`src/rtl/wb_arb_queue.sv`:
```
// wb_arb_queue: round-robin writeback arbiter feeding an in-order queue that drains
// one entry per cycle to the regfile port, with forwarding lookup and retire counter.
module wb_arb_queue #(
  parameter int XLEN    = 64,
  parameter int NUM_SRC = 3,
  parameter int DEPTH   = 4
) (
  input  logic                       clk,
  input  logic                       rst,
  input  logic [NUM_SRC-1:0]         src_valid_i,
  output logic [NUM_SRC-1:0]         src_ready_o,
  input  logic [5*NUM_SRC-1:0]       src_waddr_i,
  input  logic [XLEN*NUM_SRC-1:0]    src_wdata_i,
  input  logic [NUM_SRC-1:0]         src_wen_i,
  input  logic [XLEN*NUM_SRC-1:0]    src_inst_addr_i,
  input  logic                       wb_stall_i,
  output logic [4:0]                 reg_waddr_o,
  output logic [XLEN-1:0]            reg_wdata_o,
  output logic                       reg_wen_o,
  output logic [XLEN-1:0]            inst_addr_o,
  output logic                       commit_o,
  output logic [63:0]                retire_cnt_o,
  input  logic [4:0]                 chk_raddr_i,
  output logic                       chk_hit_o,
  output logic [XLEN-1:0]            chk_data_o,
  output logic [$clog2(DEPTH):0]     q_count_o
);
  localparam int AW = $clog2(DEPTH);
  localparam int CW = AW + 1;
  localparam int PW = NUM_SRC > 1 ? $clog2(NUM_SRC) : 1;
  logic [4:0]      q_waddr [DEPTH];
  logic [XLEN-1:0] q_wdata [DEPTH];
  logic [XLEN-1:0] q_pc    [DEPTH];
  logic            q_wen   [DEPTH];
  logic [AW-1:0]   head, tail;
  logic [CW-1:0]   count;
  logic [PW-1:0]   rr_ptr;
  logic [NUM_SRC-1:0] grant;
  logic            found, full, push, pop;
  int              gidx;
  always_comb begin
    found = 1'b0;
    gidx  = 0;
    for (int k = 0; k < NUM_SRC; k++) begin
      if (!found && src_valid_i[(int'(rr_ptr) + k) % NUM_SRC]) begin
        found = 1'b1;
        gidx  = (int'(rr_ptr) + k) % NUM_SRC;
      end
    end
    grant = found ? NUM_SRC'(1) << gidx : '0;
  end
  // ready looks only at occupancy, never at the stall, so a pop cannot open a slot the same cycle
  assign full        = count == CW'(DEPTH);
  assign src_ready_o = full ? '0 : grant;
  assign push        = found && !full;
  assign pop         = count != '0 && !wb_stall_i;
  assign q_count_o   = count;
  always_ff @(posedge clk) begin
    if (push) begin
      q_waddr[tail] <= src_waddr_i[5*gidx +: 5];
      q_wdata[tail] <= src_wdata_i[XLEN*gidx +: XLEN];
      q_pc[tail]    <= src_inst_addr_i[XLEN*gidx +: XLEN];
      q_wen[tail]   <= src_wen_i[gidx];
    end
  end
  always_ff @(posedge clk or posedge rst) begin
    if (rst) begin
      head         <= '0;
      tail         <= '0;
      count        <= '0;
      rr_ptr       <= '0;
      reg_waddr_o  <= '0;
      reg_wdata_o  <= '0;
      reg_wen_o    <= 1'b0;
      inst_addr_o  <= '0;
      commit_o     <= 1'b0;
      retire_cnt_o <= '0;
    end else begin
      if (push) begin
        tail   <= tail + AW'(1);
        rr_ptr <= PW'((gidx + 1) % NUM_SRC);
      end
      count     <= count + CW'(push) - CW'(pop);
      commit_o  <= pop;
      reg_wen_o <= pop && q_wen[head] && q_waddr[head] != 5'd0;
      if (pop) begin
        head         <= head + AW'(1);
        reg_waddr_o  <= q_waddr[head];
        reg_wdata_o  <= q_wdata[head];
        inst_addr_o  <= q_pc[head];
        retire_cnt_o <= retire_cnt_o + 64'd1;
      end
    end
  end
  // scan oldest to youngest so the youngest match overwrites; output register is oldest of all
  always_comb begin
    chk_hit_o  = reg_wen_o && reg_waddr_o == chk_raddr_i;
    chk_data_o = chk_hit_o ? reg_wdata_o : '0;
    for (int i = 0; i < DEPTH; i++) begin
      if (CW'(i) < count && q_wen[head + AW'(i)] && q_waddr[head + AW'(i)] == chk_raddr_i) begin
        chk_hit_o  = 1'b1;
        chk_data_o = q_wdata[head + AW'(i)];
      end
    end
    if (chk_raddr_i == 5'd0) begin
      chk_hit_o  = 1'b0;
      chk_data_o = '0;
    end
  end
endmodule

```
`config.mk`:
```
export PLATFORM = ihp-sg13g2
export DESIGN_NAME = wb_arb_queue
export DESIGN_NICKNAME = d
export VERILOG_FILES = /design/src/rtl/wb_arb_queue.sv
export SDC_FILE = /design/constraint.sdc
export NUM_CORES = 2
export LEC_CHECK = 0
export BUFFER_PORTS_ARGS = -buffer_cell sg13g2_buf_4
export CORE_MARGIN = 20
export CORE_UTILIZATION = 35
export DETAILED_ROUTE_END_ITERATION = 8
export GPL_ROUTABILITY_DRIVEN = 0
export GPL_TIMING_DRIVEN = 0
export PLACE_DENSITY = 0.66
export SYNTH_ARGS = -nofsm -noshare
export SYNTH_HDL_FRONTEND = slang
export SYNTH_SLANG_ARGS = --single-unit
```
`constraint.sdc`:
```
create_clock -name clk -period 7 [get_ports clk]
set_clock_uncertainty 0.2 [all_clocks]
set_input_delay 2.1 -clock clk [delete_from_list [all_inputs] [get_ports clk]]
set_output_delay 2.1 -clock clk [all_outputs]
set_load 0.02 [all_outputs]
```
==> metrics.cfg <==
[clock_network]
clk_path_buf_depth=3
numCtsBuffers=110
cts_root_buf=buf_16
clock_sinks=744
cts_setup_buffers=0
cts_tree=built
clk_latency_ns=0.36
clk_pin_slew_worst_paths_ns=0.02
ctsHtreeMaxLevel=4

[power]
ir_drop_mv=5.77
p_leak_nw=8200
power.total_mw=23.0
power_density_nw_per_um2=233

[yosys]
yosys-top-cells-count=800 x mux2_1, 744 x dfrbpq_1, 521 x nor2_1, 394 x a21oi_1, 204 x nand3_1
synth_area_um2=77100
synth_cells=4111
synth.avg_cell_area_um2=18.8
yosysTopAreaCell=dfrbpq_1
post-synth-top-area-fraction_pct=47.3
ys_seq_area_share_pct=47.3
synthFlopType=dfrbpq_1
synth_area_leaders=dfrbpq_1 47%, mux2_1 19%, nor2_1 4.9%
synth_most_common_cell=mux2_1
ys_ff_latch=744
yosysWarnings=1
synth_cell_type_count=37

[floorplan]
start_util_pct=35.4
die_area_um2=259000
die-height_um=509
die_w_um=509
core_um2=218000
taps=0
io_pins=683
rows=123

[global_routing]
grt.metal3_usage_pct=20.2
overflow=0
grt_use_metal4_pct=1.18
gr-usage-metal2_pct=27.0
track_usage_pct=12.0
busiest_layer=Metal2
grt_first_pass_wirelength_mm=340
grt_max_degree=17
grt_pass1_vias=37900
antenna_found_initial=4

[route]
first_iter_violations=2581
dr_total_vias=37200
drt-pass1-iter-count=5
drtAntennaViolNets=0
route.detailed.drc=0
via_per_inst=6.44
wirelength_mm=246
post_drt_wl_per_cell_um=42.6

[cells_and_area]
layout.cells.non_filler=5785
fin_nets=6197
final_util_pct=45.2
fillers=12700
n_antenna_cell=0
syn_to_final_growth_pct=27.7
fin_area_um2=98500
drive_gt1_share_pct=17.6

[worst_setup_path]
worstSetupStartpointType=input port
arrival_ns=4.62
cp.required_ns=4.70
slowest_delay_ns=0.39
cp_max_fo=8
cpMaxStageDelayCell=buf_1
timing_worst_setup_path_type=input port to output pin
cpMostUsedCell=buf_1
crit_chain=buf_2 > buf_1 > xor2_1 > nor4_1 > and3_1 > buf_1 > buf_2 > buf_1 > buf_1 > buf_1 > nand3_1 > nand3_1 > a21o_1 > buf_4
crit_path_end_kind=output pin

[place]
placed_area_um2=93300
dp.cells=5672
io_buffers=676
hpwl_mm=202

[timing]
rsz0062_at_grt=false
max_slew.worst_pin.slew_ns=0.767
max_freq_mhz=145
drv_slew=0
fin_crit_sh_pct=98.8
maxSlewHeadroom_pct=69.4
timing.final.crit_period_ns=6.92
holdWs_ns=0.0874
drv_fanout=1
setup-violations-final=0
hold_viol=0

[outcome]
violations=fanout limit
outcome=finished, violations left

[hold_path]
worstHoldPathType=flip-flop to flip-flop

[job]
drv_cap=0

-- worst max-delay path, delay by kind of cell --
| family | cells | cell delay [ns] |
|---|---|---|
| AO/OA/AOI/OAI | 1 | 0.23 |
| XOR/XNOR | 1 | 0.14 |
| AND/OR/NAND/NOR | 4 | 0.66 |
| buffers and inverters | 8 | 1.47 |
-- power by group --
part | switching (mW) | total, mW | internal, mW
Combinational | 5.10 | 9.85 | 4.75
Sequential | 0.878 | 9.46 | 8.58
Clock | 1.33 | 3.68 | 2.34
Total | 7.30 | 23.0 | 15.7
-- sequential cells by signal, summed over array words and instances (netlist names) --
signal and cells:
commit_o 1, inst_addr_o 64, reg_wen_o 1, q_pc 256
q_wen 4, q_waddr 20, tail 2, reg_waddr_o 5
rr_ptr 2, q_wdata 256, head 2, reg_wdata_o 64
q_count_o 3, retire_cnt_o 64
-- layout by cell type (no fill, tap or decap), types with 28 or more instances in the layout --
master    netlist  layout
mux2_1        800     800
a21o_1         69      69
nand3_1       204     204
buf_2         156     159
buf_16          1     114
xnor2_1        70      70
nand2_1       106     106
dfrbpq_1      744     744
buf_1         199     546
a21oi_1       394     394
mux4_1         88      88
or4_1          42      42
nor2_1        521     521
a22oi_1       101     101
buf_4          39     715
o21ai_1        28      28
nor3_1        138     138
tiehi           1     536
nand4_1        30      30
inv_1          61      61
nor2b_1       175     175
-- layout make-up --
type | count | area, um^2 | area share (%)
sequential | 744 | 36400 | 37.0
multi-input combinational | 2888 | 36400 | 36.9
timing repair buffer | 1026 | 12400 | 12.5
clock buffer | 113 | 5130 | 5.20
buffer | 416 | 3970 | 4.03
tie | 536 | 3890 | 3.95
inverter | 62 | 339 | 0.345
-- cells by family (layout without fill, tap and decap cells) --
kind of cell	count (synthesis)	count (layout)	share of synthesized area [%]
DFF	744	744	47.3
other	1	536	0.00941
xor gates and xnor gates	95	95	1.79
AOI/OAI and AO/OA	595	595	7.58
and+or+nand+nor	1310	1310	14.6
buffers and inverters	478	1617	5.58
muxes	888	888	23.2
-- stage by stage --
step | worst slack, ns | setup TNS [ns]
floorplan | 0.968 | 0
global placement | -1.70 | -267.69
detailed placement | 0.0760 | 0
CTS | 0.0650 | 0
global route | 0.0509 | 0
finish | 0.0834 | 0
-- final timing paths --
kind,start,cells after the start,slack [ns],to
min,retire_cnt_o[63]$_DFFE_PP0P_,1,0.09,retire_cnt_o[63]$_DFFE_PP0P_
max in group asynchronous,rst,8,3.14,inst_addr_o[50]$_DFFE_PP0P_
max reg2reg,head[1]$_DFFE_PP0P_,17,2.79,inst_addr_o[4]$_DFFE_PP0P_
min in group asynchronous,rst,4,2.30,reg_wen_o$_DFF_PP0_
min reg2reg,retire_cnt_o[63]$_DFFE_PP0P_,1,0.09,retire_cnt_o[63]$_DFFE_PP0P_
max,chk_raddr_i[4],14,0.08,chk_data_o[4]
-- per-layer routing --
layer   wire length (um)  up-vias  share of wire (%)
Metal2            115000    17500                 47
Metal5              1160        -               0.47
Metal3            114000     1682                 46
Metal1                 -    18000                  -
Metal4             15600       87                6.3
-- timing repair --
item | CTS | global route
gates resized for setup | 0 | 3
setup endpoints to repair | 0 | 14
hold buffers | 0 | 0
hold endpoints to repair | 0 | 0
Note: power is estimated with default switching activity, not from simulation.
